[config.mk]
export PLATFORM = asap7
export DESIGN_NAME = game_status_tracker
export DESIGN_NICKNAME = d
export VERILOG_FILES = /design/src/rtl/game_status_pkg.sv /design/src/rtl/tick_divider.sv /design/src/rtl/game_status_tracker.sv
export SDC_FILE = /design/constraint.sdc
export NUM_CORES = 1
export LEC_CHECK = 0
export CAP_MARGIN = 25
export CORE_ASPECT_RATIO = 0.75
export CORE_UTILIZATION = 59
export CORNER = BC
export DETAILED_ROUTE_END_ITERATION = 8
export DONT_BUFFER_PORTS = 1
export GPL_ROUTABILITY_DRIVEN = 0
export PLACE_DENSITY = 0.81
export SLEW_MARGIN = 20
export SYNTH_ARGS = -nofsm -noshare
export SYNTH_HDL_FRONTEND = slang
export SYNTH_HIERARCHICAL = 1
export SYNTH_MINIMUM_KEEP_SIZE = 0
export SYNTH_SLANG_ARGS = --single-unit
[constraint.sdc]
# times in ps, capacitances in fF
create_clock -name clk -period 310 [get_ports clk]
set_input_delay 62 -clock clk [delete_from_list [all_inputs] [get_ports clk]]
set_output_delay 62 -clock clk [all_outputs]
set_load 1 [all_outputs]
[src/rtl/game_status_pkg.sv]
// Shared types and widths for the game status tracker and its helpers.
package game_status_pkg;

  localparam int BAR_W = 5;

  typedef enum logic [1:0] {
    IDLE,
    RUN,
    OVER
  } state_t;

  typedef enum logic {
    MODE_CLASSIC,
    MODE_INFINITY
  } mode_t;

  function automatic logic [5:0] sat_min6(input logic [5:0] value, input logic [5:0] ceiling);
    return (value > ceiling) ? ceiling : value;
  endfunction

endpackage

[src/rtl/tick_divider.sv]
// Cycle counter used two ways: free-running wrap divider (LOAD_MODE=0, tc pulses on wrap)
// or loadable countdown (LOAD_MODE=1, tc high while the count sits at zero).
module tick_divider #(
  parameter int CYCLES    = 4,
  parameter bit LOAD_MODE = 1'b0
) (
  input  logic clk,
  input  logic rst,
  input  logic clear,
  input  logic run,
  input  logic load,
  output logic tc
);

  localparam int W = (CYCLES > 1) ? $clog2(CYCLES) : 1;
  localparam logic [W-1:0] LAST = W'(CYCLES - 1);

  logic [W-1:0] count;

  always_ff @(posedge clk) begin
    if (rst || clear) begin
      count <= '0;
    end else if (LOAD_MODE && load) begin
      count <= LAST;
    end else if (run) begin
      if (LOAD_MODE) begin
        if (count != '0) count <= count - W'(1);
      end else begin
        count <= (count == LAST) ? '0 : count + W'(1);
      end
    end
  end

  assign tc = LOAD_MODE ? (count == '0) : (run && (count == LAST));

endmodule

[src/rtl/game_status_tracker.sv]
// HP / time-budget owner for classic and infinity modes; flags game over to the mode controller.
// Build option: define PAUSE_EN to let the pause input freeze counters and ignore hit/pickup in RUN.
//
// state | meaning
// IDLE  | no game; outputs and counters held at 0
// RUN   | game in progress in the mode latched on entry
// OVER  | HP or time exhausted; game_over high, values frozen
module game_status_tracker
  import game_status_pkg::*;
#(
  parameter int TICK_CYCLES   = 25_000_000,
  parameter int HP_INIT       = 9,
  parameter int HP_MAX        = 9,
  parameter int TIME_INIT     = 18,
  parameter int TIME_MAX      = 18,
  parameter int TIME_BONUS    = 3,
  parameter int INVULN_CYCLES = 12_500_000
) (
  input  logic             clk,
  input  logic             rst,
  input  logic             enable_game_classic,
  input  logic             enable_game_infinity,
  input  logic             hit,
  input  logic             pickup,
  input  logic             pause,
  output logic [BAR_W-1:0] HP_print,
  output logic [BAR_W-1:0] time_print,
  output logic             game_over,
  output logic             over_pulse
);

  state_t state;
  mode_t  mode;

  logic       any_en;
  logic       paused;
  logic       run_go;
  logic       tick;
  logic       inv_done;
  logic       hit_ok;
  logic       inv_load;
  logic       cnt_clear;
  logic [5:0] time_dec;
  logic [5:0] time_next;
  logic [BAR_W-1:0] hp_up;

`ifdef PAUSE_EN
  assign paused = pause;
`else
  logic unused_pause;
  assign unused_pause = pause;
  assign paused       = 1'b0;
`endif

  assign any_en    = enable_game_classic | enable_game_infinity;
  assign run_go    = (state == RUN) && !paused;
  assign cnt_clear = (state == IDLE) || !any_en;
  assign hit_ok    = hit && inv_done;
  // An accepted hit cancelled by a same-cycle pickup must not open a window.
  assign inv_load  = run_go && any_en && (mode == MODE_CLASSIC) && hit_ok && !pickup;

  tick_divider #(
    .CYCLES   (TICK_CYCLES),
    .LOAD_MODE(1'b0)
  ) u_time_tick (
    .clk  (clk),
    .rst  (rst),
    .clear(cnt_clear),
    .run  (run_go && (mode == MODE_INFINITY)),
    .load (1'b0),
    .tc   (tick)
  );

  tick_divider #(
    .CYCLES   (INVULN_CYCLES),
    .LOAD_MODE(1'b1)
  ) u_invuln (
    .clk  (clk),
    .rst  (rst),
    .clear(cnt_clear),
    .run  (run_go && (mode == MODE_CLASSIC)),
    .load (inv_load),
    .tc   (inv_done)
  );

  always_comb begin
    time_dec = {1'b0, time_print};
    if (tick && (time_print != '0)) time_dec = {1'b0, time_print} - 6'd1;
    time_next = time_dec;
    if (pickup) time_next = sat_min6(time_dec + 6'(TIME_BONUS), 6'(TIME_MAX));
    hp_up = (HP_print >= BAR_W'(HP_MAX)) ? BAR_W'(HP_MAX) : HP_print + BAR_W'(1);
  end

  always_ff @(posedge clk) begin
    if (rst) begin
      state      <= IDLE;
      mode       <= MODE_CLASSIC;
      HP_print   <= '0;
      time_print <= '0;
      game_over  <= 1'b0;
      over_pulse <= 1'b0;
    end else begin
      over_pulse <= 1'b0;
      case (state)
        IDLE: begin
          game_over <= 1'b0;
          if (any_en) begin
            state <= RUN;
            if (enable_game_classic) begin
              mode       <= MODE_CLASSIC;
              HP_print   <= BAR_W'(HP_INIT);
              time_print <= '0;
            end else begin
              mode       <= MODE_INFINITY;
              HP_print   <= '0;
              time_print <= BAR_W'(TIME_INIT);
            end
          end
        end
        RUN: begin
          if (!any_en) begin
            state      <= IDLE;
            HP_print   <= '0;
            time_print <= '0;
            game_over  <= 1'b0;
          end else if (!paused) begin
            if (mode == MODE_CLASSIC) begin
              if (hit_ok && !pickup) begin
                if (HP_print != '0) HP_print <= HP_print - BAR_W'(1);
                if (HP_print == BAR_W'(1)) begin
                  state      <= OVER;
                  game_over  <= 1'b1;
                  over_pulse <= 1'b1;
                end
              end else if (pickup && !hit_ok) begin
                HP_print <= hp_up;
              end
            end else begin
              time_print <= time_next[BAR_W-1:0];
              if (time_next == 6'd0) begin
                state      <= OVER;
                game_over  <= 1'b1;
                over_pulse <= 1'b1;
              end
            end
          end
        end
        OVER: begin
          if (!any_en) begin
            state      <= IDLE;
            HP_print   <= '0;
            time_print <= '0;
            game_over  <= 1'b0;
          end
        end
        default: state <= IDLE;
      endcase
    end
  end

endmodule
[asap7_excerpts/config.mk]
# Excerpt of asap7/config.mk
# A value set with ?= is a default, which the design's own settings replace.
export DONT_USE_CELLS          = *x1p*_ASAP7* *xp*_ASAP7*
export DONT_USE_CELLS          += SDF* ICG*
export PLACE_DENSITY ?= 0.60
export MIN_ROUTING_LAYER       ?= M2
export MIN_CLK_ROUTING_LAYER   ?= M4
export MAX_ROUTING_LAYER       ?= M7
[asap7_excerpts/tech.lef]
# Excerpt of asap7/lef/asap7_tech_1x_201209.lef
LAYER M2
  TYPE ROUTING ;
  DIRECTION HORIZONTAL ;
  WIDTH 0.018 ;
  PITCH 0.045 0.036 ;
END M2
LAYER M3
  TYPE ROUTING ;
  DIRECTION VERTICAL ;
  PITCH 0.036 ;
  WIDTH 0.018 ;
END M3
LAYER M4
  TYPE ROUTING ;
  DIRECTION HORIZONTAL ;
  PITCH 0.048 ;
  WIDTH 0.024 ;
END M4
LAYER M5
  TYPE ROUTING ;
  DIRECTION VERTICAL ;
  PITCH 0.048 ;
  WIDTH 0.024 ;
END M5
LAYER M6
  TYPE ROUTING ;
  DIRECTION HORIZONTAL ;
  PITCH 0.064 ;
  WIDTH 0.032 ;
END M6
LAYER M7
  TYPE ROUTING ;
  DIRECTION VERTICAL ;
  PITCH 0.064 ;
  WIDTH 0.032 ;
  TYPE ROUTING ;
  DIRECTION VERTICAL ;
END M7
# Excerpt of asap7/lef/asap7sc7p5t_28_R_1x_220121a.lef
SITE asap7sc7p5t
  CLASS CORE ;
  SIZE 0.054 BY 0.270 ;
END asap7sc7p5t
[asap7_excerpts/setRC.tcl]
# Excerpt of asap7/setRC.tcl
# Resistance in kohm and capacitance in fF, per um of wire. Final timing uses extracted values instead.
set_layer_rc -layer M2 -resistance 4.62311E-02 -capacitance 1.84542E-01
set_layer_rc -layer M3 -resistance 3.63251E-02 -capacitance 1.53955E-01
set_layer_rc -layer M4 -resistance 2.03083E-02 -capacitance 1.89434E-01
set_layer_rc -layer M5 -resistance 1.93005E-02 -capacitance 1.71593E-01
set_layer_rc -layer M6 -resistance 1.18619E-02 -capacitance 1.76146E-01
set_layer_rc -layer M7 -resistance 1.25311E-02 -capacitance 1.47030E-01
set_wire_rc -signal -resistance 3.23151E-02 -capacitance 1.73323E-01
set_wire_rc -clock -resistance 5.13971E-02 -capacitance 1.44549E-01
[asap7_excerpts/cells.lib]
/* An excerpt, not the whole library; the values are those that the flow read. It holds, for a
   selection of cell families, the type with the most instances after synthesis of run 1. Some cells
   of the worst setup path after layout of run 1 are included. Delay tables are given for some arcs
   of that path, cut to the rows and columns near its slews and loads. Of an arc's conditions, only
   those that set its delay on the path are kept. Units and nominal conditions, the same in each
   file, are given once. Other cells, attributes and tables are omitted. */
/* asap7/lib/NLDM/asap7sc7p5t_AO_RVT_FF_nldm_211120.lib.gz */
library (asap7sc7p5t_AO_RVT_FF_nldm_211120) {
  delay_model : table_lookup;
  capacitive_load_unit (1,ff);
  leakage_power_unit : "1pW";
  time_unit : "1ps";
  voltage_unit : "1V";
  input_threshold_pct_fall : 50;
  input_threshold_pct_rise : 50;
  nom_temperature : 0;
  nom_voltage : 0.77;
  output_threshold_pct_fall : 50;
  output_threshold_pct_rise : 50;
  slew_lower_threshold_pct_fall : 10;
  slew_lower_threshold_pct_rise : 10;
  slew_upper_threshold_pct_fall : 90;
  slew_upper_threshold_pct_rise : 90;
  operating_conditions (PVT_0P77V_0C) {
    process : 1;
    temperature : 0;
    voltage : 0.77;
  }
  lu_table_template (delay_template_7x7_x1) {
    variable_1 : input_net_transition;
    variable_2 : total_output_net_capacitance;
  }
  cell (AOI221x1_ASAP7_75t_R) {
    area : 0.20412;
    pin (Y) {
      direction : output;
      function : "(!A1 * !B1 * !C) + (!A1 * !B2 * !C) + (!A2 * !B1 * !C) + (!A2 * !B2 * !C)";
      timing () {
        related_pin : "C";
        timing_sense : negative_unate;
        timing_type : combinational;
        when : "(A1 * !A2 * B1 * !B2)";
        cell_fall (delay_template_7x7_x1) {
          index_1 ("10, 20, 40");
          index_2 ("1.44, 2.88");
          values ( \
            "11.9949, 17.3485", \
            "15.0718, 20.4388", \
            "19.4456, 26.2337" \
          );
        }
      }
    }
    pin (A1) {
      direction : input;
      capacitance : 0.975663;
    }
    pin (A2) {
      direction : input;
      capacitance : 0.929709;
    }
    pin (B1) {
      direction : input;
      capacitance : 0.978058;
    }
    pin (B2) {
      direction : input;
      capacitance : 0.937198;
    }
    pin (C) {
      direction : input;
      capacitance : 0.953341;
    }
  }
}
/* asap7/lib/NLDM/asap7sc7p5t_INVBUF_RVT_FF_nldm_220122.lib.gz */
library (asap7sc7p5t_INVBUF_RVT_FF_nldm_211120) {
  lu_table_template (delay_template_7x7_x1) {
    variable_1 : input_net_transition;
    variable_2 : total_output_net_capacitance;
  }
  cell (INVx1_ASAP7_75t_R) {
    area : 0.04374;
    leakage_power () {
      value : 32.6162;
    }
    pin (Y) {
      direction : output;
      function : "!A";
      timing () {
        related_pin : "A";
        timing_sense : negative_unate;
        timing_type : combinational;
        cell_rise (delay_template_7x7_x1) {
          index_1 ("5, 10, 20, 40");
          index_2 ("0.72, 1.44, 2.88, 5.76");
          values ( \
            "5.14806, 7.10554, 10.9386, 18.4988", \
            "6.61307, 8.77241, 12.5882, 20.1878", \
            "8.68634, 11.5546, 16.0743, 23.6779", \
            "11.5826, 15.3862, 21.4407, 30.6086" \
          );
        }
      }
    }
    pin (A) {
      direction : input;
      capacitance : 0.683716;
    }
  }
}
/* asap7/lib/NLDM/asap7sc7p5t_OA_RVT_FF_nldm_211120.lib.gz */
library (asap7sc7p5t_OA_RVT_FF_nldm_211120) {
  lu_table_template (delay_template_7x7_x1) {
    variable_1 : input_net_transition;
    variable_2 : total_output_net_capacitance;
  }
  cell (OA21x2_ASAP7_75t_R) {
    area : 0.10206;
    leakage_power () {
      value : 118.393;
    }
    pin (Y) {
      direction : output;
      function : "(A1 * B) + (A2 * B)";
    }
    pin (A1) {
      direction : input;
      capacitance : 0.618357;
    }
    pin (A2) {
      direction : input;
      capacitance : 0.64849;
    }
    pin (B) {
      direction : input;
      capacitance : 0.636321;
    }
  }
  cell (OAI22x1_ASAP7_75t_R) {
    area : 0.1458;
    pin (Y) {
      direction : output;
      function : "(!A1 * !A2) + (!B1 * !B2)";
      timing () {
        related_pin : "B1";
        timing_sense : negative_unate;
        timing_type : combinational;
        when : "(A1 * A2 * !B2)";
        cell_rise (delay_template_7x7_x1) {
          index_1 ("20, 40");
          index_2 ("0.72, 1.44");
          values ( \
            "12.2839, 14.3653", \
            "15.2941, 17.7938" \
          );
        }
      }
    }
    pin (A1) {
      direction : input;
      capacitance : 1.19764;
    }
    pin (A2) {
      direction : input;
      capacitance : 1.33519;
    }
    pin (B1) {
      direction : input;
      capacitance : 1.10439;
    }
    pin (B2) {
      direction : input;
      capacitance : 1.24926;
    }
  }
}
/* asap7/lib/NLDM/asap7sc7p5t_SIMPLE_RVT_FF_nldm_211120.lib.gz */
library (asap7sc7p5t_SIMPLE_RVT_FF_nldm_250407) {
  lu_table_template (delay_template_7x7) {
    variable_1 : input_net_transition;
    variable_2 : total_output_net_capacitance;
  }
  cell (AND2x2_ASAP7_75t_R) {
    area : 0.08748;
    pin (Y) {
      direction : output;
      function : "(A * B)";
      timing () {
        related_pin : "B";
        timing_sense : positive_unate;
        timing_type : combinational;
        cell_rise (delay_template_7x7) {
          index_1 ("10, 20, 40, 80");
          index_2 ("1.44, 2.88");
          values ( \
            "16.0074, 18.5079", \
            "18.674, 21.1732", \
            "22.2, 24.7497", \
            "26.787, 29.3834" \
          );
        }
      }
    }
    pin (A) {
      direction : input;
      capacitance : 0.565527;
    }
    pin (B) {
      direction : input;
      capacitance : 0.577011;
    }
  }
  cell (AND3x1_ASAP7_75t_R) {
    area : 0.08748;
    cell_leakage_power : 64.4823;
    leakage_power () {
      value : 64.4823;
    }
    pin (Y) {
      direction : output;
      function : "(A * B * C)";
    }
    pin (A) {
      direction : input;
      capacitance : 0.653322;
    }
    pin (B) {
      direction : input;
      capacitance : 0.612447;
    }
    pin (C) {
      direction : input;
      capacitance : 0.645417;
    }
  }
  cell (NAND2x1_ASAP7_75t_R) {
    area : 0.08748;
    cell_leakage_power : 73.0228;
    leakage_power () {
      value : 73.0228;
    }
    pin (Y) {
      direction : output;
      function : "(!A) + (!B)";
    }
    pin (A) {
      direction : input;
      capacitance : 1.07898;
    }
    pin (B) {
      direction : input;
      capacitance : 1.08055;
    }
  }
}
/* asap7/lib/NLDM/asap7sc7p5t_SEQ_RVT_FF_nldm_220123.lib */
library (asap7sc7p5t_SEQ_RVT_FF_nldm_220123) {
  lu_table_template (delay_template_7x7) {
    variable_1 : input_net_transition;
    variable_2 : total_output_net_capacitance;
  }
  cell (DFFHQNx1_ASAP7_75t_R) {
    area : 0.2916;
    leakage_power () {
      value : 150.698;
    }
    pin (QN) {
      direction : output;
      function : "IQN";
      timing () {
        related_pin : "CLK";
        timing_sense : non_unate;
        timing_type : rising_edge;
        cell_fall (delay_template_7x7) {
          index_1 ("5, 10, 20");
          index_2 ("1.44, 2.88, 5.76, 11.52");
          values ( \
            "35.789, 41.5655, 50.4255, 65.2031", \
            "37.3171, 43.095, 51.954, 66.7169", \
            "40.0331, 45.8049, 54.6668, 69.46" \
          );
        }
      }
    }
    pin (CLK) {
      direction : input;
      capacitance : 0.52201;
    }
    pin (D) {
      direction : input;
      capacitance : 0.62135;
    }
    ff (IQN,IQNN) {
      clocked_on : "CLK";
      next_state : "!D";
    }
  }
}
The excerpt's cells in the synthesized netlist of run 1
cells by type
  cell                           count  area of all instances (um^2)
  DFFHQNx1                       64     18.662
  AND3x1                         34     2.974
  OA21x2                         33     3.368
  AND2x2                         33     2.887
  INVx1                          33     1.443
  NAND2x1                        23     2.012
  AOI221x1                       4      0.816
  OAI22x1                        3      0.437
  types not in the excerpt (31)  212    23.780
  all cells                      439    56.381

Cell delays on the worst setup path of the routed design of run 1
Loads are pin plus wire capacitance. Wire resistance can move a delay away from a plain table lookup.

launch
  path kind = reg-to-reg
  clock arrival at the launching flip-flop = 45.0 ps

arcs
  cell      arc        edges         input wire delay (ps)  slew at the input (ps)  load capacitance (fF)  cell delay (ps)  arrival at the output (ps)
  DFFHQNx1  CLK to QN  rise to fall  0.0                    15.8                    4.33                   48.9             93.9
  OR4x1     A to Y     fall to fall  0.6                    33.2                    1.79                   32.6             127.1
  OR5x1     E to Y     fall to fall  0.2                    16.1                    1.38                   36.1             163.5
  INVx1     A to Y     fall to rise  0.1                    15.2                    1.97                   11.7             175.2
  AND2x2    A to Y     rise to rise  0.1                    15.7                    4.85                   21.8             197.2
  AND4x1    D to Y     rise to rise  0.6                    19.3                    4.72                   35.9             233.7
  AND2x2    B to Y     rise to rise  0.2                    35.7                    2.88                   23.9             257.8
  OA222x2   A2 to Y    rise to rise  0.2                    13.5                    1.13                   26.3             284.3
  AOI221x1  C to Y     rise to fall  0.1                    10.7                    1.48                   12.3             296.7
  OAI22x1   B1 to Y    fall to rise  0.2                    29.0                    0.72                   13.6             310.5
  AND2x2    B to Y     rise to rise  0.1                    19.1                    0.73                   17.2             327.8

at the end point
  data arrival time = 327.8 ps
  required time = 348.2 ps
  slack = 20.4 ps

==> results.txt, run 1 <==
----------------------------------------------------
[Run status]
  Status ... finished, final reports clean

[Timing]
  Tightest Pin Transition ... 88.6 ps
  Layout Skew ... 3.20 ps
  Fin crit share ... 93.4%
  Final Hold Viols ... 0
  Shortest clock period the worst path allows after layout ... 290 ps
  Final-report setup violation count ... 0
  Highest Clock Rate ... 3450 MHz
  Worst hold slack across all endpoints ... 8.99 ps
  Normalized max-slew margin ... 72.3%
  Total count of max-transition violations in the final report ... 0
  Unrepaired setup endpoints after global routing ... false
  Sum of negative setup slack ... 0 ps

[Setup path]
  Highest fanout seen on the critical path ... 5
  Kind of end point of the critical path ... flop
  CP arrival ... 328 ps
  Worst Setup Start Kind ... flop
  Slack of the worst reg-to-reg path ... 20 ps
  Type of the setup path with the least slack ... reg -> reg
  Data required time at the worst endpoint ... 348 ps

[GRT]
  Largest net degree at the start of global routing ... 19
  Number of global-route vias before repair ... 3562
  Global route total overflow ... 0
  Wire length of the first global-routing pass ... 1580 um
  Total Routing Usage GR ... 8.55%

[Placed design]
  Number of placed instances, taps included ... 498
  DP HPWL ... 696 um
  Port Buffer Count ... 0

[Clocking]
  Buffers inserted during post-CTS setup optimization ... 0
  Cell at the root of the clock tree ... BUFx4_ASAP7_75t_R
  Number of sinks handled by clock tree synthesis ... 64
  CTS clock-pin slew for the worst setup and hold paths ... 17 ps
  Number of H-tree branching levels ... 3
  TritonCTS clock tree ... done
  Insertion delay of the later-clocked pin in the worst-skew pair ... 46 ps
  Count of cells resized by post-cts repair ... 0
  Maximum clock insertion buffer count ... 2
  Number of buffers created by CTS ... 9
  Hold-fix buffer count after cts ... 0

[Drt]
  Avg Vias per Cell ... 7.83
  Count of TritonRoute iterations in the first routing pass ... 3
  Number of violations reported at the end of detailed-routing iteration 0 ... 110
  Wire length on M2 ... 400 um
  Number of vias in the routed layout ... 4027
  Total wire length ... 956 um
  Remaining number of nets flagged by the antenna check after routing ... 0
  M4 WL ... 92 um
  M3 WL ... 449 um
  Final routed wire length divided by cell count ... 1.86 um
  Number of remaining DRC errors ... 0

[Floorplan]
  Number of core rows ... 31
  Die area ... 139 sq um
  Die Ht ... 10.5 um
  X dimension of the die ... 13.3 um
  Core box area ... 94.0 sq um
  Effective utilization at floorplan ... 60.0%
  Io pins ... 19

[Cells and area]
  Number of nets in the finished design ... 454
  Synth-to-Final Area Change ... 6.10%
  ANT cells ... 0
  Commonest cells after routing, fill and taps aside ... 64 x DFFHQNx1_ASAP7_75t_R, 34 x AND3x1_ASAP7_75t_R, 33 x INVx1_ASAP7_75t_R, 33 x OA21x2_ASAP7_75t_R, 33 x AND2x2_ASAP7_75t_R
  Most common library cell in the layout ignoring fill and taps ... DFFHQNx1_ASAP7_75t_R
  Proportion of layout cells with a drive suffix above 1 ... 35.6%
  Util after Layout ... 63.6%
  Non-filler cells, final ... 514

[Job]
  MaxCap Viol Count ... 0

[Yosys]
  Sequential cell area fraction in the yosys report ... 33.1%
  Synth cell types ... 39
  Avg Inst Size Synth ... 0.128 sq um
  Number of warnings printed during yosys synthesis ... 34
  Proportion of synthesized flip-flops having asynchronous set or reset ... 0%
  Post-synthesis register bit count ... 64
  Synthesized netlist cell count ... 439
  Post-synthesis instance area ... 56.4 sq um
  Dominant register cell in the synthesized netlist ... DFFHQNx1_ASAP7_75t_R

[Worst hold path]
  Type of the worst min-delay path ... in -> reg

[Power and ir drop]
  Sequential group share of total power ... 34.8%
  Sw Share ... 35.2%
  Final Total Pwr ... 1.08 mW
  Internal power component ... 0.699 mW
  Power per cell area ... 18000 mW/mm^2
  Fraction of power consumed by combinational cells ... 41.9%
  Clock network power share ... 23.3%
  Leakage Power ... 40.5 nW
  Maximum vdd drop ... 0.00885 V
  Net switching power figure ... 0.380 mW

----------------------------------------------------
logic make-up (layout without fill, tap and decap cells):
family | count (synthesis) | after routing | synth area share (%)
and+or+nand+nor | 197 | 197 | 33.5
AOI/OAI and AO/OA | 102 | 102 | 21.3
DFF | 64 | 64 | 33.1
buffers and inverters | 52 | 66 | 5.48
xor gates and xnor gates | 23 | 23 | 6.59
other | 1 | 0 | 0.0776
sequential cells by signal, indices dropped and copies added (netlist names):
name / cells
u_time_tick/count: 25
u_invuln/count: 24
HP_print: 5
time_print: 5
state: 2
game_over: 1
mode: 1
over_pulse: 1
final cells by class:
type,instances,area (sq um)
Clock inverter,1,0.0729
Timing Repair Buffer,17,1.49
Clock buffer,15,1.76
Fill cell,483,34.2
Tap cell,62,1.81
Multi-Input combinational cell,322,34.6
Inverter,33,1.44
Sequential cell,64,18.7
worst paths after layout:
| kind | startpoint | end | depth (start not counted) |
|---|---|---|---|
| min | rst | HP_print[4]$_SDFFE_PP0P_ | 1 |
| min reg2reg | u_invuln/count[23]$_SDFFE_PP0P_ | u_invuln/count[23]$_SDFFE_PP0P_ | 2 |
| max | u_time_tick/count[0]$_SDFFE_PP0P_ | time_print[3]$_SDFFE_PP0P_ | 10 |
| max reg2reg | u_time_tick/count[0]$_SDFFE_PP0P_ | time_print[3]$_SDFFE_PP0P_ | 10 |
layer usage:
layer / global-route usage (%) / part of all wire [%]
M3: 16.3 / 47
M7: 0 / 0
M4: 2.95 / 9.6
M2: 20.5 / 42
M5: 1.98 / 1.4
M6: 0 / 0
power by group through the flow:
stage	registers, mW	clock network [mW]	logic (mW)
2_1_floorplan	0.373	0	0.435
3_3_place_gp	0.385	0	0.444
3_5_place_dp	0.386	0	0.448
4_1_cts	0.375	0.254	0.449
5_1_grt	0.377	0.261	0.469
6_report	0.375	0.251	0.453
metrics by stage:
step	instance area (sq um)	worst slack (ps)
final	59.8	20.4
after global routing	59.8	12.1
after CTS	59.8	21.6
after detailed placement	58.0	17.3
after global placement	58.0	19.7
after floorplan	56.3	10.9
Yosys cell counts (2+ instances only):
| master | n | area share, % |
|---|---|---|
| OAI21x1_ASAP7_75t_R | 13 | 2.7 |
| OA21x2_ASAP7_75t_R | 33 | 6.0 |
| AOI211x1_ASAP7_75t_R | 4 | 1.2 |
| AND3x1_ASAP7_75t_R | 34 | 5.3 |
| OAI22x1_ASAP7_75t_R | 3 | 0.78 |
| AND5x1_ASAP7_75t_R | 8 | 1.7 |
| AO21x1_ASAP7_75t_R | 15 | 2.3 |
| BUFx2_ASAP7_75t_R | 15 | 1.9 |
| DFFHQNx1_ASAP7_75t_R | 64 | 33 |
| AND4x2_ASAP7_75t_R | 11 | 2.3 |
| XNOR2x2_ASAP7_75t_R | 11 | 3.1 |
| XNOR2x1_ASAP7_75t_R | 2 | 0.62 |
| AOI221x1_ASAP7_75t_R | 4 | 1.4 |
| OR5x1_ASAP7_75t_R | 9 | 1.9 |
| OR4x1_ASAP7_75t_R | 17 | 3.1 |
| NAND3x1_ASAP7_75t_R | 2 | 0.57 |
| OA31x2_ASAP7_75t_R | 2 | 0.78 |
| XOR2x2_ASAP7_75t_R | 10 | 2.8 |
| OR3x1_ASAP7_75t_R | 17 | 2.6 |
| INVx1_ASAP7_75t_R | 33 | 2.6 |
| BUFx6f_ASAP7_75t_R | 3 | 0.78 |
| OA211x2_ASAP7_75t_R | 12 | 2.5 |
| NOR2x1_ASAP7_75t_R | 12 | 1.9 |
| NAND2x1_ASAP7_75t_R | 23 | 3.6 |
| AND4x1_ASAP7_75t_R | 15 | 2.7 |
| AND2x2_ASAP7_75t_R | 33 | 5.1 |
| AOI21x1_ASAP7_75t_R | 12 | 2.5 |
| OR2x2_ASAP7_75t_R | 11 | 1.7 |
critical path, cell delays in order, from the launching register on:
cell	delay, ps
DFFHQNx1_ASAP7_75t_R	49
OR4x1_ASAP7_75t_R	33
OR5x1_ASAP7_75t_R	36
INVx1_ASAP7_75t_R	12
AND2x2_ASAP7_75t_R	22
AND4x1_ASAP7_75t_R	36
AND2x2_ASAP7_75t_R	24
OA222x2_ASAP7_75t_R	26
AOI221x1_ASAP7_75t_R	12
OAI22x1_ASAP7_75t_R	14
AND2x2_ASAP7_75t_R	17
Note: power is estimated with default switching activity, not from simulation.
==> run 2: changes to the inputs <==
- CAP_MARGIN: 25 -> unset
- CELL_PAD_IN_SITES_DETAIL_PLACEMENT: unset -> 1
- CELL_PAD_IN_SITES_GLOBAL_PLACEMENT: unset -> 1
- CORE_UTILIZATION: 59 -> 51
- PLACE_DENSITY: 0.81 -> 0.86
==> results.txt, run 2 (synthesis gave the netlist of run 1 again) <==
----------------------------------------------------
[Drt]
  Wire length on M2 ... 493 um (was 400 um)
  Final routed wire length divided by cell count ... 2.26 um (was 1.86 um)
  Total wire length ... 1190 um (was 956 um)
  Count of TritonRoute iterations in the first routing pass ... 3 (unchanged)
  Number of vias in the routed layout ... 4189 (was 4027)
  M4 WL ... 97 um (was 92 um)
  Avg Vias per Cell ... 7.99 (was 7.83)
  Remaining number of nets flagged by the antenna check after routing ... 0 (unchanged)
  M3 WL ... 578 um (was 449 um)
  Number of remaining DRC errors ... 0 (unchanged)
  Number of violations reported at the end of detailed-routing iteration 0 ... 121 (was 110)

[Clocking]
  Number of H-tree branching levels ... 3 (unchanged)
  Maximum clock insertion buffer count ... 2 (unchanged)
  Cell at the root of the clock tree ... BUFx4_ASAP7_75t_R (unchanged)
  Buffers inserted during post-CTS setup optimization ... 0 (unchanged)
  Count of cells resized by post-cts repair ... 0 (unchanged)
  Number of buffers created by CTS ... 9 (unchanged)
  TritonCTS clock tree ... done (unchanged)
  CTS clock-pin slew for the worst setup and hold paths ... 15 ps (was 17 ps)
  Number of sinks handled by clock tree synthesis ... 64 (unchanged)
  Hold-fix buffer count after cts ... 0 (unchanged)
  Insertion delay of the later-clocked pin in the worst-skew pair ... 47 ps (was 46 ps)

[Setup path]
  Highest fanout seen on the critical path ... 9 (was 5)
  Reg-to-reg endpoint ... HP_print[3]$_SDFFE_PP0P_ (was time_print[3]$_SDFFE_PP0P_)
  Cell at the slowest stage of the critical path ... DFFHQNx1_ASAP7_75t_R (unchanged)
  CP arrival ... 338 ps (was 328 ps)
  Type of the setup path with the least slack ... reg -> reg (unchanged)
  Slack of the worst reg-to-reg path ... 15 ps (was 20 ps)
  Kind of end point of the critical path ... flop (unchanged)
  Cell-by-cell trace of the critical path ... AND5x1 > AND2x2 > AND3x1 > NAND2x1 > AND2x2 > OR3x1 > OA211x2 > OA211x2 > OA21x2 (was OR4x1 > OR5x1 > INVx1 > AND2x2 > AND4x1 > AND2x2 > OA222x2 > AOI221x1 > OAI22x1 > AND2x2)
  Number of cells on the worst reg-to-reg path ... 9 (was 10)
  Launch instance of the worst register-to-register path ... u_invuln/count[17]$_SDFFE_PP0P_ (was u_time_tick/count[0]$_SDFFE_PP0P_)
  Data required time at the worst endpoint ... 354 ps (was 348 ps)
  Biggest cell delay along the critical path ... 47 ps (was 49 ps)
  Origin of the worst setup path ... u_invuln/count[17]$_SDFFE_PP0P_ (was u_time_tick/count[0]$_SDFFE_PP0P_)
  Setup crit end ... HP_print[3]$_SDFFE_PP0P_ (was time_print[3]$_SDFFE_PP0P_)
  Worst Setup Start Kind ... flop (unchanged)

[GRT]
  Global route total overflow ... 0 (unchanged)
  Number of global-route vias before repair ... 3968 (was 3562)
  Largest net degree at the start of global routing ... 18 (was 19)
  Total Routing Usage GR ... 9.54% (was 8.55%)
  Wire length of the first global-routing pass ... 1940 um (was 1580 um)

[Floorplan]
  Effective utilization at floorplan ... 52.3% (was 60.0%)
  Die Ht ... 11.1 um (was 10.5 um)
  Core box area ... 108 sq um (was 94.0 sq um)
  Number of core rows ... 33 (was 31)
  Die area ... 157 sq um (was 139 sq um)
  Io pins ... 19 (unchanged)
  X dimension of the die ... 14.1 um (was 13.3 um)

[Worst hold path]
  Type of the worst min-delay path ... in -> reg (unchanged)

[Power and ir drop]
  Leakage Power ... 41.9 nW (was 40.5 nW)
  Internal power component ... 0.752 mW (was 0.699 mW)
  Maximum vdd drop ... 0.00379 V (was 0.00885 V)
  Sequential group share of total power ... 32.7% (was 34.8%)
  Sw Share ... 34.3% (was 35.2%)
  Power per cell area ... 18800 mW/mm^2 (was 18000 mW/mm^2)
  Clock network power share ... 26.1% (was 23.3%)
  Final Total Pwr ... 1.14 mW (was 1.08 mW)
  Fraction of power consumed by combinational cells ... 41.2% (was 41.9%)
  Net switching power figure ... 0.393 mW (was 0.380 mW)

[Timing]
  Final Hold Viols ... 0 (unchanged)
  Highest Clock Rate ... 3390 MHz (was 3450 MHz)
  Tightest Pin Transition ... 91.3 ps (was 88.6 ps)
  Shortest clock period the worst path allows after layout ... 295 ps (was 290 ps)
  Total count of max-transition violations in the final report ... 0 (unchanged)
  Sum of negative setup slack ... 0 ps (unchanged)
  Unrepaired setup endpoints after global routing ... false (unchanged)
  Layout Skew ... 3.24 ps (was 3.20 ps)
  Normalized max-slew margin ... 71.5% (was 72.3%)
  Fin crit share ... 95.1% (was 93.4%)
  Final-report setup violation count ... 0 (unchanged)

[Run status]
  Status ... finished, final reports clean (unchanged)

[Cells and area]
  Max reg flops ... 25 (unchanged)
  Commonest cells after routing, fill and taps aside ... 64 x DFFHQNx1_ASAP7_75t_R, 34 x AND3x1_ASAP7_75t_R, 33 x INVx1_ASAP7_75t_R, 33 x OA21x2_ASAP7_75t_R, 33 x AND2x2_ASAP7_75t_R (unchanged)
  Register name with the most flops ... u_time_tick/count (unchanged)
  Proportion of layout cells with a drive suffix above 1 ... 36.5% (was 35.6%)
  ANT cells ... 0 (unchanged)
  Synth-to-Final Area Change ... 8.04% (was 6.10%)
  Most common library cell in the layout ignoring fill and taps ... DFFHQNx1_ASAP7_75t_R (unchanged)
  Number of nets in the finished design ... 461 (was 454)
  Util after Layout ... 56.5% (was 63.6%)
  # fillers ... 748 (was 483)
  Largest registers ... u_time_tick/count (25), u_invuln/count (24) (unchanged)

[Job]
  MaxCap Viol Count ... 0 (unchanged)

[Placed design]
  Port Buffer Count ... 0 (unchanged)
  DP HPWL ... 855 um (was 696 um)

----------------------------------------------------
## run 2: power by group through the flow
stage	Combinational, mW	Sequential (mW)	Clock (mW)
6_report	0.472	0.374	0.298
5_1_grt	0.487	0.376	0.311
4_1_cts	0.468	0.374	0.299
3_5_place_dp	0.464	0.385	0
3_3_place_gp	0.457	0.384	0
2_1_floorplan	0.435	0.373	0
## run 2: per-stage QoR
| step | instance area (sq um) | std cells | worst slack (ps) | hold WS, ps |
|---|---|---|---|---|
| after floorplan | 56.3 | 438 | 10.9 | 43.7 |
| final | 60.9 | 524 | 15.2 | 10.2 |
| after CTS | 60.9 | 524 | 17.4 | 8.47 |
| after global routing | 60.9 | 524 | 8.44 | 7.42 |
| after detailed placement | 58.7 | 509 | 14.7 | 45.3 |
| after global placement | 58.7 | 509 | 18.9 | 46.1 |
## run 2: layout make-up
cell class	count	area [sq um]	share of cell area, %
inverters	33	1.44	2.37
repair buffers	24	2.10	3.45
clock buffers	15	2.20	3.61
multi-input cells	322	34.6	56.8
well taps	66	1.92	3.16
flip-flops and latches	64	18.7	30.6
## run 2: worst min-delay path by stage
stage,startpoint,to,slack (ps),cells after the start
5_1_grt,rst,HP_print[4]$_SDFFE_PP0P_,7,1
6_report,rst,HP_print[4]$_SDFFE_PP0P_,10,1
3_3_place_gp,u_invuln/count[23]$_SDFFE_PP0P_,u_invuln/count[23]$_SDFFE_PP0P_,46,2
3_5_place_dp,u_invuln/count[23]$_SDFFE_PP0P_,u_invuln/count[23]$_SDFFE_PP0P_,45,2
4_1_cts,rst,HP_print[4]$_SDFFE_PP0P_,8,1
2_1_floorplan,u_invuln/count[23]$_SDFFE_PP0P_,u_invuln/count[23]$_SDFFE_PP0P_,44,2
## run 2: worst max-delay path, delay by kind of cell, from the launching register on
family / cells / cell delay [ps]
AO/OA/AOI/OAI: 3 / 91
flip-flops: 1 / 47
AND/OR/NAND/NOR: 6 / 148
## run 2: per-layer routing
| metal | track usage [%] | vias to the layer above | share of wire [%] |
|---|---|---|---|
| M3 | 18.8 | 205 | 49 |
| M7 | 0 | - | 0 |
| M2 | 23.0 | 2344 | 42 |
| M6 | 0 | 0 | 0 |
| M4 | 2.75 | 14 | 8.2 |
| M1 | - | 1626 | - |
| M5 | 1.80 | 0 | 1.3 |
==> run 3: changes to the inputs <==
- CORE_UTILIZATION: 51 -> 45
- PLACE_DENSITY: 0.86 -> 0.78
- SETUP_SLACK_MARGIN: unset -> 40.0
==> results.txt, run 3 (synthesis gave the netlist of run 1 again) <==
----------------------------------------------------
[Timing]
  Final-report setup violation count ... 0 (unchanged)
  Sum of negative setup slack ... 0 ps (unchanged)
  Tightest Pin Transition ... 90.3 ps (was 91.3 ps)
  Unrepaired setup endpoints after global routing ... true (was false)
  Layout Skew ... 2.48 ps (was 3.24 ps)
  Worst hold slack across all endpoints ... 9.95 ps (was 10.2 ps)
  Highest Clock Rate ... 3660 MHz (was 3390 MHz)
  Setup ws final ... 37.1 ps (was 15.2 ps)
  Fin crit share ... 88.0% (was 95.1%)
  Normalized max-slew margin ... 71.8% (was 71.5%)
  Shortest clock period the worst path allows after layout ... 273 ps (was 295 ps)
  Final Hold Viols ... 0 (unchanged)
  Total count of max-transition violations in the final report ... 0 (unchanged)

[Worst hold path]
  Type of the worst min-delay path ... in -> reg (unchanged)

[Floorplan]
  X dimension of the die ... 14.9 um (was 14.1 um)
  Die area ... 175 sq um (was 157 sq um)
  Io pins ... 19 (unchanged)
  Core box area ... 121 sq um (was 108 sq um)
  Number of core rows ... 35 (was 33)
  Die Ht ... 11.7 um (was 11.1 um)
  Effective utilization at floorplan ... 46.4% (was 52.3%)

[GRT]
  Largest net degree at the start of global routing ... 18 (unchanged)
  Global route total overflow ... 0 (unchanged)
  Wire length of the first global-routing pass ... 1880 um (was 1940 um)
  Total Routing Usage GR ... 8.21% (was 9.54%)
  Number of global-route vias before repair ... 3909 (was 3968)

[Placed design]
  DP HPWL ... 822 um (was 855 um)
  Port Buffer Count ... 0 (unchanged)
  Number of placed instances, taps included ... 504 (was 509)
  Placed cell areas ... 58.6 sq um (was 58.7 sq um)
  Setup Slack @ Placement ... 15.2 ps (was 14.7 ps)

[Setup path]
  CP arrival ... 312 ps (was 338 ps)
  Data required time at the worst endpoint ... 349 ps (was 354 ps)
  Worst Setup Start Kind ... flop (unchanged)
  Launch instance of the worst register-to-register path ... u_time_tick/count[1]$_SDFFE_PP0P_ (was u_invuln/count[17]$_SDFFE_PP0P_)
  Setup crit end ... time_print[3]$_SDFFE_PP0P_ (was HP_print[3]$_SDFFE_PP0P_)
  Number of cells on the worst reg-to-reg path ... 10 (was 9)
  Kind of end point of the critical path ... flop (unchanged)
  Origin of the worst setup path ... u_time_tick/count[1]$_SDFFE_PP0P_ (was u_invuln/count[17]$_SDFFE_PP0P_)
  Reg-to-reg endpoint ... time_print[3]$_SDFFE_PP0P_ (was HP_print[3]$_SDFFE_PP0P_)
  Highest fanout seen on the critical path ... 5 (was 9)
  Type of the setup path with the least slack ... reg -> reg (unchanged)
  Slack of the worst reg-to-reg path ... 37 ps (was 15 ps)

[Clocking]
  Cell at the root of the clock tree ... BUFx4_ASAP7_75t_R (unchanged)
  TritonCTS clock tree ... done (unchanged)
  Number of sinks handled by clock tree synthesis ... 64 (unchanged)
  CTS clock-pin slew for the worst setup and hold paths ... 16 ps (was 15 ps)
  Insertion delay of the later-clocked pin in the worst-skew pair ... 46 ps (was 47 ps)
  Maximum clock insertion buffer count ... 2 (unchanged)
  Hold-fix buffer count after cts ... 0 (unchanged)
  Number of buffers created by CTS ... 9 (unchanged)
  Number of H-tree branching levels ... 3 (unchanged)

[Power and ir drop]
  Maximum vdd drop ... 0.00395 V (was 0.00379 V)
  Final Total Pwr ... 1.14 mW (about the same)
  Power per cell area ... 18300 mW/mm^2 (was 18800 mW/mm^2)
  Leakage Power ... 43.4 nW (was 41.9 nW)

[Cells and area]
  Commonest cells after routing, fill and taps aside ... 60 x DFFHQNx1_ASAP7_75t_R, 33 x OA21x2_ASAP7_75t_R, 32 x AND3x1_ASAP7_75t_R (was 64 x DFFHQNx1_ASAP7_75t_R, 34 x AND3x1_ASAP7_75t_R, 33 x INVx1_ASAP7_75t_R, 33 x OA21x2_ASAP7_75t_R, 33 x AND2x2_ASAP7_75t_R)
  Number of nets in the finished design ... 467 (was 461)
  ANT cells ... 0 (unchanged)
  Proportion of layout cells with a drive suffix above 1 ... 41.1% (was 36.5%)
  Util after Layout ... 51.4% (was 56.5%)
  Register name with the most flops ... u_time_tick/count (unchanged)
  Non-filler cells, final ... 535 (was 524)
  Largest registers ... u_time_tick/count (25), u_invuln/count (24) (unchanged)
  # fillers ... 800 (was 748)
  Max reg flops ... 25 (unchanged)
  Final standard cell area without fillers ... 62.4 sq um (was 60.9 sq um)
  Synth-to-Final Area Change ... 10.7% (was 8.04%)
  Most common library cell in the layout ignoring fill and taps ... DFFHQNx1_ASAP7_75t_R (unchanged)

[Drt]
  Number of vias in the routed layout ... 4128 (was 4189)
  Count of TritonRoute iterations in the first routing pass ... 4 (was 3)
  Number of remaining DRC errors ... 0 (unchanged)
  Final routed wire length divided by cell count ... 2.14 um (was 2.26 um)
  Avg Vias per Cell ... 7.72 (was 7.99)
  Number of violations reported at the end of detailed-routing iteration 0 ... 127 (was 121)
  Remaining number of nets flagged by the antenna check after routing ... 0 (unchanged)
  Total wire length ... 1150 um (was 1190 um)

[Job]
  MaxCap Viol Count ... 0 (unchanged)

[Run status]
  Status ... finished, final reports clean (unchanged)

----------------------------------------------------
-- run 3: cell type report --
cell class	count	area, sq um	share of cell area (%)
Sequential cell	64	18.7	30.0
Inverter	33	1.50	2.41
Tap cell	70	2.04	3.27
Clock buffer	16	2.04	3.27
Multi-Input combinational cell	322	35.3	56.6
Timing Repair Buffer	30	2.77	4.44
-- run 3: worst min-delay path by stage --
stage	startpoint	end	slack, ps	cells past startpoint
after floorplan	u_invuln/count[23]$_SDFFE_PP0P_	u_invuln/count[23]$_SDFFE_PP0P_	44	2
after global placement	u_invuln/count[23]$_SDFFE_PP0P_	u_invuln/count[23]$_SDFFE_PP0P_	45	2
after detailed placement	u_invuln/count[23]$_SDFFE_PP0P_	u_invuln/count[23]$_SDFFE_PP0P_	46	2
after CTS	rst	HP_print[4]$_SDFFE_PP0P_	8	1
after global routing	rst	HP_print[4]$_SDFFE_PP0P_	7	1
final	rst	HP_print[4]$_SDFFE_PP0P_	10	1
-- run 3: where the power goes --
| group | leakage [nW] | switching, mW | internal, mW |
|---|---|---|---|
| registers | 10.7 | 0.0297 | 0.346 |
| clock network | 1.67 | 0.114 | 0.161 |
| logic | 31.0 | 0.252 | 0.241 |
-- run 3: worst max-delay path: stages, from the launching register on --
cell and delay, ps:
DFFHQNx1_ASAP7_75t_R 42, OR4x1_ASAP7_75t_R 35, OR5x1_ASAP7_75t_R 40, INVx2_ASAP7_75t_R 9, AND2x4_ASAP7_75t_R 15, AND4x2_ASAP7_75t_R 33
AND3x1_ASAP7_75t_R 22, OA222x2_ASAP7_75t_R 26, AOI221x1_ASAP7_75t_R 11, OAI22x1_ASAP7_75t_R 13, AND2x2_ASAP7_75t_R 17
-- run 3: per-layer routing --
layer,GRT usage (%),vias to the layer above,part of all wire [%],wire length (um)
M1,-,1639,-,-
M4,2.64,22,6.9,79
M2,19.3,2306,43,495
M7,0,-,0,0
M5,2.02,0,1.4,16
M3,16.0,161,48,555
M6,0,0,0,0
-- run 3: timing repair --
action / in CTS / in global routing
gates resized for setup: 6 / 7
endpoints found under the setup margin: 14 / 16
setup buffers: 9 / 6
pin swaps: 10 / 5
